`src/rtl/video_pattern_gen.sv`:
```
// video_pattern_gen: streams ramp, colour-bar, checkerboard or solid test frames with valid/ready handshake.
module video_pattern_gen #(
  parameter int PIX_W = 8,
  parameter int H_ACTIVE = 640,
  parameter int V_ACTIVE = 480,
  parameter int ADDR_W = 20
) (
  input  logic                 clk,
  input  logic                 rst,
  input  logic                 en,
  input  logic [1:0]           mode,
  input  logic [3*PIX_W-1:0]   solid,
  input  logic                 m_ready,
  output logic                 m_valid,
  output logic [3*PIX_W-1:0]   m_data,
  output logic [ADDR_W-1:0]    m_addr,
  output logic                 m_sof,
  output logic                 m_eol,
  output logic [15:0]          frame_cnt
);
  localparam int DW = 3 * PIX_W;
  localparam int XW = H_ACTIVE > 1 ? $clog2(H_ACTIVE) : 1;
  localparam int YW = V_ACTIVE > 1 ? $clog2(V_ACTIVE) : 1;
  typedef enum logic {IDLE, ACTIVE} state_t;
  state_t state;
  logic [XW-1:0] x, nx;
  logic [YW-1:0] y, ny;
  logic [DW-1:0] ramp, ramp_n, lsolid;
  logic [1:0] lmode;
  logic xfer, last_x, last_y, frame_end;
  assign xfer = m_valid & m_ready;
  assign last_x = x == XW'(H_ACTIVE - 1);
  assign last_y = y == YW'(V_ACTIVE - 1);
  assign frame_end = last_x & last_y;
  assign nx = last_x ? '0 : x + 1'b1;
  assign ny = last_x ? (last_y ? '0 : y + 1'b1) : y;
  assign ramp_n = ramp + 1'b1;
  // Pixel colour for coordinate (px,py); r is the transfer count the pixel carries in ramp mode.
  function automatic logic [DW-1:0] pix(input logic [1:0] md, input logic [DW-1:0] sd,
                                        input logic [XW-1:0] px, input logic [YW-1:0] py,
                                        input logic [DW-1:0] r);
    logic [2:0] c;
    logic chk;
    c = 3'(7 - int'(px) / (H_ACTIVE / 8));
    chk = ((32'(px) ^ 32'(py)) & 32'd8) != 0;
    return md == 2'd0 ? r :
           md == 2'd1 ? {{PIX_W{c[2]}}, {PIX_W{c[1]}}, {PIX_W{c[0]}}} :
           md == 2'd2 ? {DW{chk}} : sd;
  endfunction
  always_ff @(posedge clk) begin
    if (rst) begin
      state <= IDLE;
      m_valid <= 1'b0;
      m_data <= '0;
      m_addr <= '0;
      m_sof <= 1'b0;
      m_eol <= 1'b0;
      frame_cnt <= '0;
      x <= '0;
      y <= '0;
      ramp <= '0;
      lmode <= '0;
      lsolid <= '0;
    end else if (state == IDLE) begin
      if (en) begin
        state <= ACTIVE;
        m_valid <= 1'b1;
        x <= '0;
        y <= '0;
        m_addr <= '0;
        lmode <= mode;
        lsolid <= solid;
        m_data <= pix(mode, solid, '0, '0, ramp);
        m_sof <= 1'b1;
        m_eol <= 1'b0;
      end
    end else if (xfer) begin
      ramp <= ramp_n;
      if (frame_end) begin
        frame_cnt <= frame_cnt + 1'b1;
        x <= '0;
        y <= '0;
        m_addr <= '0;
        // Back-to-back frames relatch mode/solid as pixel (0,0) goes out.
        if (en) begin
          lmode <= mode;
          lsolid <= solid;
          m_data <= pix(mode, solid, '0, '0, ramp_n);
          m_sof <= 1'b1;
          m_eol <= 1'b0;
        end else begin
          state <= IDLE;
          m_valid <= 1'b0;
          m_sof <= 1'b0;
          m_eol <= 1'b0;
        end
      end else begin
        x <= nx;
        y <= ny;
        m_addr <= m_addr + 1'b1;
        m_data <= pix(lmode, lsolid, nx, ny, ramp_n);
        m_sof <= 1'b0;
        m_eol <= nx == XW'(H_ACTIVE - 1);
      end
    end
  end
endmodule

```
`config.mk`:
```
export PLATFORM = ihp-sg13g2
export DESIGN_NAME = video_pattern_gen
export DESIGN_NICKNAME = d
export VERILOG_FILES = /design/src/rtl/video_pattern_gen.sv
export SDC_FILE = /design/constraint.sdc
export NUM_CORES = 1
export LEC_CHECK = 0
export BUFFER_PORTS_ARGS = -buffer_cell sg13g2_buf_2
export CORE_UTILIZATION = 50
export CTS_BUF_LIST = sg13g2_buf_4
export DETAILED_ROUTE_END_ITERATION = 6
export PLACE_DENSITY = 0.71
export SYNTH_ARGS = -nofsm -noshare
export SYNTH_HDL_FRONTEND = slang
export SYNTH_SLANG_ARGS = --single-unit
```
`constraint.sdc`:
```
create_clock -name clk -period 1.8 [get_ports clk]
set_input_delay 0.18 -clock clk [delete_from_list [all_inputs] [get_ports clk]]
set_output_delay 0.18 -clock clk [all_outputs]
set_load 0.005 [all_outputs]
```
==> results.py, run 1 <==
metrics = {
    "run_status": {
        "outcome": "complete, but fails checks",
        "violations": "max-fanout violations",
    },
    "timing": {
        "fin_crit_sh_pct": 95.5,
        "finalHoldViolations": 0,
        "slew_violations": 0,
        "worstMarginPinSlew_ns": 0.394,
        "final.setup.tns_ns": 0,
        "max_freq_ghz": 0.581,
        "fin_hold_ws_ns": 0.0674,
        "rsz0062_at_grt": "yes",
        "finalSetupViolCount": 0,
        "fin_worst_skew_ns": 0.0121,
        "drv_fanout": 1,
        "fin_crit_ns": 1.72,
        "slew_headroom_pct": 84.3,
        "setup_ws_ns": 0.0803,
    },
    "synthesis": {
        "synthTopCellsByArea": "dfrbpq_1 (42%), a21oi_1 (6.5%), nand2_1 (6.1%)",
        "yosys.area.top_type": "dfrbpq_1",
        "seq_area_frac_synth_pct": 42.2,
        "syn_area_per_cell_um2": 14.2,
        "yosysUniqueCellTypes": 36,
        "syn_area_mm2": 0.0154,
        "yosys_warnings": 1,
        "synthCells": 1084,
        "yosysTopAreaCellShare_pct": 42.2,
        "ys_ff_latch": 133,
    },
    "hold_path": {
        "hold_depth": 3,
        "hold_path_class": "primary input to flip-flop",
    },
    "finish": {
        "area_growth_pct": 21.2,
        "final_common_cell": "tiehi",
        "fin_util_pct": 61.4,
        "layout_common_cells": "tiehi (133), dfrbpq_1 (129), nand2_1 (127)",
        "drive_gt1_share_pct": 13.7,
        "n_fill_cell": 1680,
        "diodes": 0,
        "finalNetCount": 1454,
    },
    "route": {
        "drc": 0,
        "wl_per_cell_um": 23.9,
        "vias": 8444,
        "via_per_inst": 5.92,
        "route.metal3.wl_um": 15300,
        "drtAntennaViolNets": 0,
        "wl_um": 34100,
        "drtPass1Iterations": 4,
        "wl_metal4_um": 1410,
        "metal2Wirelength_um": 17300,
        "drt-initial-drc-count": 490,
        "top_layer_used": "Metal5",
    },
    "floorplan": {
        "die_width_um": 211,
        "taps": 0,
        "rows": 46,
        "die_h_um": 211,
        "io_pins": 93,
        "core-area_mm2": 0.0305,
        "die_area_mm2": 0.0444,
        "initial_core_util_pct": 50.6,
    },
    "setup_path": {
        "required_ns": 2.07,
        "cpMaxStageDelayCell": "and4_2",
        "path_delay_family": "simple AND/OR/NAND/NOR gates",
        "cp_common_cell": "nand4_1",
        "worst-path-max-fanout": 6,
        "crit_path_max_incr_delay_ns": 0.22,
        "cp_num_cells": 10,
        "reg2reg_depth": 10,
        "cp_num_buf_inv": 3,
        "crit_arrival_ns": 1.99,
        "path_cells": "and4_2, nand4_1, buf_2, nor3_2, buf_8, buf_1, nand4_1, and2_1, a22oi_1, nor4_1",
        "startpoint_type": "flip-flop",
        "critical_path_class": "flip-flop to flip-flop",
        "end_kind": "flip-flop",
    },
    "grt": {
        "grt.overflow.total": 0,
        "grt_pass1_vias": 8329,
        "grt_pass1_wl_um": 53200,
        "grt_usage_pct": 10.1,
        "grt_max_degree": 17,
        "antenna_found_initial": 0,
    },
    "flow_run": {
        "max_cap_viol_count": 0,
    },
    "clock_tree": {
        "clk-insertion-delay-late_ns": 0.39,
        "clock_path_buffers": 3,
        "cts_root_buf": "buf_4",
        "cts_tree": "done",
        "cts_num_sinks": 133,
        "h-tree-depth": 5,
        "path_clk_slew_ns": 0.04,
        "numCtsBuffers": 49,
    },
    "place": {
        "dp_slack_ns": -0.0865,
        "gp_congestion": 0.545,
        "io_buffers": 92,
        "dpl.hpwl_um": 26100,
    },
    "power": {
        "irDropWorstVdd_uv": 5180,
        "p_leak_nw": 811,
        "p_per_area_mw_per_mm2": 346,
        "p_total_mw": 6.46,
    },
}
sequential cells by signal, indices dropped and copies added, names as in the netlist, 2 cells and up:
| signal | cells |
|---|---|
| m_data | 24 |
| m_addr | 20 |
| frame_cnt | 16 |
| lmode | 2 |
| ramp | 24 |
| x | 10 |
| lsolid | 24 |
| y | 9 |
cell type report:
| type | count | area, um2 | share of cell area (%) |
|---|---|---|---|
| clock buffer | 49 | 711 | 3.80 |
| clock inverter | 5 | 27.2 | 0.146 |
| inverter | 44 | 240 | 1.28 |
| multi-input combinational | 805 | 7840 | 41.9 |
| sequential | 133 | 6520 | 34.9 |
| tie | 133 | 965 | 5.16 |
| timing repair buffer | 258 | 2400 | 12.8 |
worst paths after layout:
check	start	end	slack (ns)
max	x[2]	m_data[23]	0.08
min	m_ready	m_valid	0.07
max reg2reg	x[2]	m_data[23]	0.08
min reg2reg	lsolid[19]	lsolid[19]	0.30
report_power, final:
part           switching [mW]  internal, mW  total (mW)
Sequential             0.0352          4.09        4.13
Combinational           0.327         0.202       0.529
Clock                   0.808          1.00        1.81
synth_stat cells, drive strengths merged:
master and instances:
buf 101, or2 11, a21o 13, or4 2
or3 2, xor2 35, a22oi 29, nand4 32
nor4 13, nand2 130, nor2 123, a21oi 111
nand3b 6, a221oi 17, and2 21, dfrbpq 133
mux2 4, and3 9, inv 44, xnor2 47
and4 8, nand2b 10, nand3 45, nor2b 15
o21ai 99, tiehi 1, nor3 23
kinds of logic (layout without fill, tap and decap cells):
kind of cell / after synthesis / in the layout / synth area share (%)
buf+inv: 145 / 356 / 7.16
compound gates: 269 / 269 / 17.1
mux: 4 / 4 / 0.470
other cells: 1 / 133 / 0.0470
flops: 133 / 133 / 42.2
xor+xnor: 82 / 82 / 7.72
simple gates: 450 / 450 / 25.3
through the flow:
stage | std cells | cell area, um2
3_5_place_dp | 1330 | 17300
2_1_floorplan | 1216 | 16400
5_1_grt | 1427 | 18700
3_3_place_gp | 1330 | 17300
4_1_cts | 1412 | 18500
6_report | 1427 | 18700
tightest hold or removal path, cell delays in order:
cell	delay, ns
buf_2	0.07
nand4_1	0.04
nor2b_1	0.09
timing repair:
action                                 4_1_cts  5_1_grt
hold buffers                                25        0
setup endpoints to repair                   15       75
endpoints found under the hold margin       26        0
setup buffers                                3       15
gates resized for setup                      3       21
pin swaps                                    3       14
metal layers:
metal | track usage, % | up-vias
Metal3 | 16.3 | 278
Metal4 | 0 | 8
Metal5 | 0 | -
Metal1 | - | 4350
Metal2 | 24.9 | 3808
(Power assumes the default switching activity.)
==> run 2: changes to the inputs <==
--- a/config.mk
+++ b/config.mk
@@ -10,6 +10,7 @@
 export CTS_BUF_LIST = sg13g2_buf_4
 export DETAILED_ROUTE_END_ITERATION = 6
 export PLACE_DENSITY = 0.71
+export RECOVER_POWER = 25
 export SYNTH_ARGS = -nofsm -noshare
 export SYNTH_HDL_FRONTEND = slang
 export SYNTH_SLANG_ARGS = --single-unit
==> run 2 against run 1 <==
The flow still finishes with violations (max-fanout violations). Non-clock buffer count is the same. Worst hold slack better by 0.0030 ns. Final area is 0.45% lower. Clock power about the same. Global-route usage unchanged. Die area did not move. Core utilization shrank 0.27 points. Fmax is 0.54% lower. Clock skew hardly changed.
==> results.py, run 2 (synthesis results as in run 1) <==
metrics = {
    "floorplan": {
        "rows": 46,
        "taps": 0,
        "die_width_um": 211,
        "io_pins": 93,
        "core-area_mm2": 0.0305,
        "initial_core_util_pct": 50.6,
        "die_area_mm2": 0.0444,
        "die_h_um": 211,
    },
    "setup_path": {
        "critical_path_class": "flip-flop to flip-flop",
        "startpoint_type": "flip-flop",
        "end_kind": "flip-flop",
        "worst-path-max-fanout": 6,
        "crit_arrival_ns": 2.00,
        "required_ns": 2.07,
    },
    "route": {
        "wl_metal4_um": 1490,
        "wl_per_cell_um": 23.9,
        "via_per_inst": 5.91,
        "drt-initial-drc-count": 566,
        "drtPass1Iterations": 5,
        "drtAntennaViolNets": 0,
        "drc": 0,
        "metal2Wirelength_um": 17200,
        "vias": 8431,
        "wl_um": 34100,
        "top_layer_used": "Metal5",
        "route.metal3.wl_um": 15400,
    },
    "flow_run": {
        "max_cap_viol_count": 0,
    },
    "finish": {
        "n_fill_cell": 1703,
        "final_common_cell": "buf_1",
        "fin_area_mm2": 0.0186,
        "area_growth_pct": 20.7,
        "fin_util_pct": 61.1,
        "layout_common_cells": "buf_1 (160), tiehi (133), dfrbpq_1 (129)",
        "drive_gt1_share_pct": 10.5,
        "diodes": 0,
        "finalNetCount": 1454,
        "top_regs": "lsolid x24, m_data x24, ramp x24",
        "final_cells": 1427,
    },
    "clock_tree": {
        "clock_path_buffers": 3,
        "numCtsBuffers": 49,
        "h-tree-depth": 5,
        "clk-insertion-delay-late_ns": 0.39,
        "cts_num_sinks": 133,
        "cts_root_buf": "buf_4",
        "path_clk_slew_ns": 0.04,
        "cts_tree": "done",
    },
    "place": {
        "dpl.cell_count": 1330,
        "dp_slack_ns": -0.0865,
        "dpl.hpwl_um": 26100,
        "gp_congestion": 0.545,
        "dpl-instance-area_mm2": 0.0173,
        "io_buffers": 92,
    },
    "timing": {
        "drv_fanout": 1,
        "rsz0062_at_grt": "yes",
        "slew_violations": 0,
        "slew_headroom_pct": 83.8,
        "finalSetupViolCount": 0,
        "finalHoldViolations": 0,
        "max_freq_ghz": 0.578,
        "fin_crit_ns": 1.73,
        "fin_crit_sh_pct": 96.1,
        "worstMarginPinSlew_ns": 0.406,
        "setup_ws_ns": 0.0709,
        "fin_worst_skew_ns": 0.0126,
    },
    "grt": {
        "grt_max_degree": 17,
        "grt_pass1_wl_um": 53200,
        "grt.overflow.total": 0,
        "grt_pass1_vias": 8329,
        "antenna_found_initial": 0,
        "grt_usage_pct": 10.1,
    },
    "power": {
        "p_leak_nw": 810,
        "irDropWorstVdd_uv": 5170,
        "p_per_area_mw_per_mm2": 346,
    },
    "run_status": {
        "outcome": "complete, but fails checks",
        "violations": "max-fanout violations",
    },
    "hold_path": {
        "hold_path_class": "primary input to flip-flop",
    },
}
run 2: cell count changes in the layout (fill, tap and decap cells not counted):
cell   delta
buf_2    -46
buf_1    +46
run 2: per-stage QoR:
stage | power (mW) | setup TNS (ns) | hold slack, ns
6_report | 6.45 | 0 | 0.0704
5_1_grt | 6.68 | -0.302 | 0.0498
4_1_cts | 6.47 | 0 | 0.0476
3_5_place_dp | 4.65 | -0.221 | 0.292
3_3_place_gp | 4.64 | -0.0699 | 0.286
2_1_floorplan | 4.45 | 0 | 0.277
run 2: report_power, final:
part | internal [mW] | switching (mW)
logic | 0.195 | 0.326
clock network | 1.00 | 0.802
registers | 4.09 | 0.0344
run 2: area by class of cell:
class | count | area (um2) | area share, %
multi-input cells | 805 | 7840 | 42.1
flip-flops and latches | 133 | 6520 | 35.0
repair buffers | 258 | 2310 | 12.4
tie cells | 133 | 965 | 5.18
clock inverters | 5 | 27.2 | 0.146
inverters | 44 | 240 | 1.29
clock buffers | 49 | 711 | 3.82
run 2: layer usage:
metal,GRT usage [%],vias to the layer above
Metal5,0,-
Metal4,0,2
Metal3,16.3,288
Metal2,24.9,3792
Metal1,-,4349
run 2: final timing paths:
kind | start | slack (ns) | depth (start not counted) | to
worst max-delay path | x[2] | 0.07 | 10 | m_data[23]
worst min-delay path | m_ready | 0.07 | 3 | m_valid
worst max register to register | x[2] | 0.07 | 10 | m_data[23]
worst min register to register | lsolid[19] | 0.30 | 2 | lsolid[19]
run 2: repair_timing:
| action | 4_1_cts | 5_1_grt |
|---|---|---|
| hold buffers | 25 | 0 |
| hold endpoints to repair | 26 | 0 |
| pin swaps | 3 | 14 |
| setup buffers | 3 | 15 |
| endpoints found under the setup margin | 15 | 75 |
| gates resized for setup | 3 | 21 |
run 2: critical path, cell delays in order (launching register included):
cell and delay [ns]:
dfrbpq_2 0.19, and4_2 0.22, nand4_1 0.16, buf_2 0.15, nor3_2 0.20, buf_8 0.15, buf_1 0.15, nand4_1 0.13
and2_1 0.11, a22oi_1 0.08, nor4_1 0.06
==> run 3: changes to the inputs <==
--- a/config.mk
+++ b/config.mk
@@ -6,10 +6,12 @@
 export NUM_CORES = 1
 export LEC_CHECK = 0
 export BUFFER_PORTS_ARGS = -buffer_cell sg13g2_buf_2
-export CORE_UTILIZATION = 50
+export CELL_PAD_IN_SITES_DETAIL_PLACEMENT = 2
+export CELL_PAD_IN_SITES_GLOBAL_PLACEMENT = 2
+export CORE_UTILIZATION = 35
 export CTS_BUF_LIST = sg13g2_buf_4
 export DETAILED_ROUTE_END_ITERATION = 6
-export PLACE_DENSITY = 0.71
+export PLACE_DENSITY = 0.77
 export RECOVER_POWER = 25
 export SYNTH_ARGS = -nofsm -noshare
 export SYNTH_HDL_FRONTEND = slang
==> run 3 against run 2 <==
The run still ends with max-fanout violations unresolved. Worst hold slack worse by 0.0085 ns. Core utilization is 18 points lower. First-iteration DRC count fell by 24%. Global-route usage is 0.77 points lower. Critical path type unchanged. Critical endpoint is now frame_cnt[8]. Largest power group unchanged.
==> results.py, run 3 (synthesis results as in run 1) <==
metrics = {
    "run_status": {
        "outcome": "complete, but fails checks",
        "violations": "max-fanout violations",
    },
    "place": {
        "dpl-instance-area_mm2": 0.0175,
        "dp_slack_ns": -0.0624,
        "gp_congestion": 0.494,
        "io_buffers": 92,
        "dpl.hpwl_um": 32600,
    },
    "route": {
        "vias": 8459,
        "route.metal3.wl_um": 18200,
        "wl_metal4_um": 908,
        "metal2Wirelength_um": 23300,
        "drtAntennaViolNets": 0,
        "drtPass1Iterations": 5,
        "drt-initial-drc-count": 430,
        "drc": 0,
        "wl_um": 42500,
        "wl_per_cell_um": 29.5,
        "via_per_inst": 5.88,
    },
    "setup_path": {
        "critical_path_class": "flip-flop to flip-flop",
        "path_cells": "and4_2, nand4_1, buf_2, nor4_2, and4_2, nand4_1, nor2_2, xnor2_1, nor2_1",
        "required_ns": 2.08,
        "end_kind": "flip-flop",
        "r2r-start": "x[2]",
        "crit_arrival_ns": 1.99,
        "cpMaxStageDelayCell": "and4_2",
        "startpoint_type": "flip-flop",
        "reg2reg_depth": 9,
        "reg2reg_slack_ns": 0.08,
        "crit_path_max_incr_delay_ns": 0.25,
        "regToRegEndpoint": "frame_cnt[8]",
        "worst-path-max-fanout": 5,
    },
    "finish": {
        "drive_gt1_share_pct": 10.9,
        "fin_area_mm2": 0.0187,
        "area_growth_pct": 21.3,
        "layout_common_cells": "buf_1 (165), tiehi (133), nand2_1 (129)",
        "fin_util_pct": 43.0,
        "finalNetCount": 1466,
        "top_regs": "lsolid x24, m_data x24, ramp x24",
        "final_common_cell": "buf_1",
        "diodes": 0,
    },
    "clock_tree": {
        "numCtsBuffers": 49,
        "cts_num_sinks": 133,
        "clk-insertion-delay-late_ns": 0.40,
        "h-tree-depth": 5,
        "cts_tree": "done",
        "clock_path_buffers": 3,
        "cts_root_buf": "buf_4",
        "path_clk_slew_ns": 0.04,
    },
    "timing": {
        "worstMarginPinSlew_ns": 0.352,
        "setup_ws_ns": 0.0838,
        "max_freq_ghz": 0.583,
        "slew_headroom_pct": 86.0,
        "fin_worst_skew_ns": 0.0168,
        "fin_crit_ns": 1.72,
        "final.setup.tns_ns": 0,
        "finalHoldViolations": 0,
        "drv_fanout": 1,
        "finalSetupViolCount": 0,
        "fin_crit_sh_pct": 95.3,
        "slew_violations": 0,
    },
    "power": {
        "p_leak_nw": 1570,
        "internal-power_mw": 5.29,
        "seq_power_share_pct": 62.8,
        "netSwitchingPower_mw": 1.28,
        "p_total_mw": 6.57,
        "p_per_area_mw_per_mm2": 351,
        "clkPwrFrac_pct": 28.8,
        "p_comb_share_pct": 8.4,
        "p_sw_share_pct": 19.4,
        "irDropWorstVdd_uv": 8790,
    },
    "floorplan": {
        "die_h_um": 245,
        "rows": 55,
        "die_area_mm2": 0.0600,
        "core-area_mm2": 0.0435,
        "taps": 0,
        "die_width_um": 245,
        "initial_core_util_pct": 35.5,
        "io_pins": 93,
    },
    "grt": {
        "grt_usage_pct": 9.31,
        "grt_max_degree": 17,
        "antenna_found_initial": 0,
        "grt_pass1_vias": 9231,
        "grt_pass1_wl_um": 65900,
        "grt.overflow.total": 0,
    },
    "flow_run": {
        "max_cap_viol_count": 0,
    },
    "hold_path": {
        "worstHoldEndpoint": "m_valid",
        "min_from": "m_ready",
        "hold_path_class": "primary input to flip-flop",
        "hold_depth": 3,
    },
}
run 3: worst max path at each step:
stage	cells after the start	start	slack (ns)	end
after floorplan	12	x[3]	0.12	frame_cnt[8]
after global placement	9	y[0]	-0.03	frame_cnt[8]
after detailed placement	9	y[0]	-0.06	frame_cnt[8]
after CTS	10	x[2]	0.003	m_data[5]
after global routing	9	y[0]	-0.05	frame_cnt[8]
final	9	x[2]	0.08	frame_cnt[8]
run 3: cell type report:
class	instances	area [um2]
multi-input cells	805	7830
repair buffers	270	2410
clock buffers	49	711
fillers	3031	24800
tie cells	133	965
clock inverters	5	27.2
flip-flops and latches	133	6520
inverters	44	240
run 3: power groups by stage:
stage | Clock, mW | Combinational (mW) | Sequential, mW
floorplan | 0 | 0.297 | 4.16
global placement | 0 | 0.498 | 4.17
detailed placement | 0 | 0.510 | 4.18
CTS | 1.94 | 0.546 | 4.13
global route | 2.09 | 0.618 | 4.13
finish | 1.89 | 0.550 | 4.13
run 3: worst max-delay path: cells and delay by family (launching register included):
kind                      cells  cell delay (ns)
buffers and inverters         1             0.15
and+or+nand+nor               7             1.15
DFF                           1             0.21
xor gates and xnor gates      1             0.09
run 3: metrics by stage:
stage,cells,hold WS (ns)
detailed placement,1346,0.300
finish,1439,0.0619
CTS,1427,0.0347
floorplan,1216,0.277
global route,1439,0.0140
global placement,1346,0.288
run 3: metal layers:
metal	vias to the layer above	part of all wire [%]	global-route usage, %
Metal1	4380	-	-
Metal2	3957	55	23.7
Metal4	0	2.1	0.144
Metal5	-	0	0
Metal3	122	43	14.4
run 3: repair_timing:
| action | CTS | global route |
|---|---|---|
| hold buffers | 25 | 0 |
| hold endpoints to repair | 25 | 0 |
| endpoints found under the setup margin | 4 | 67 |
| resized for setup | 1 | 24 |
| setup buffers | 2 | 12 |
| pin swaps | 2 | 16 |
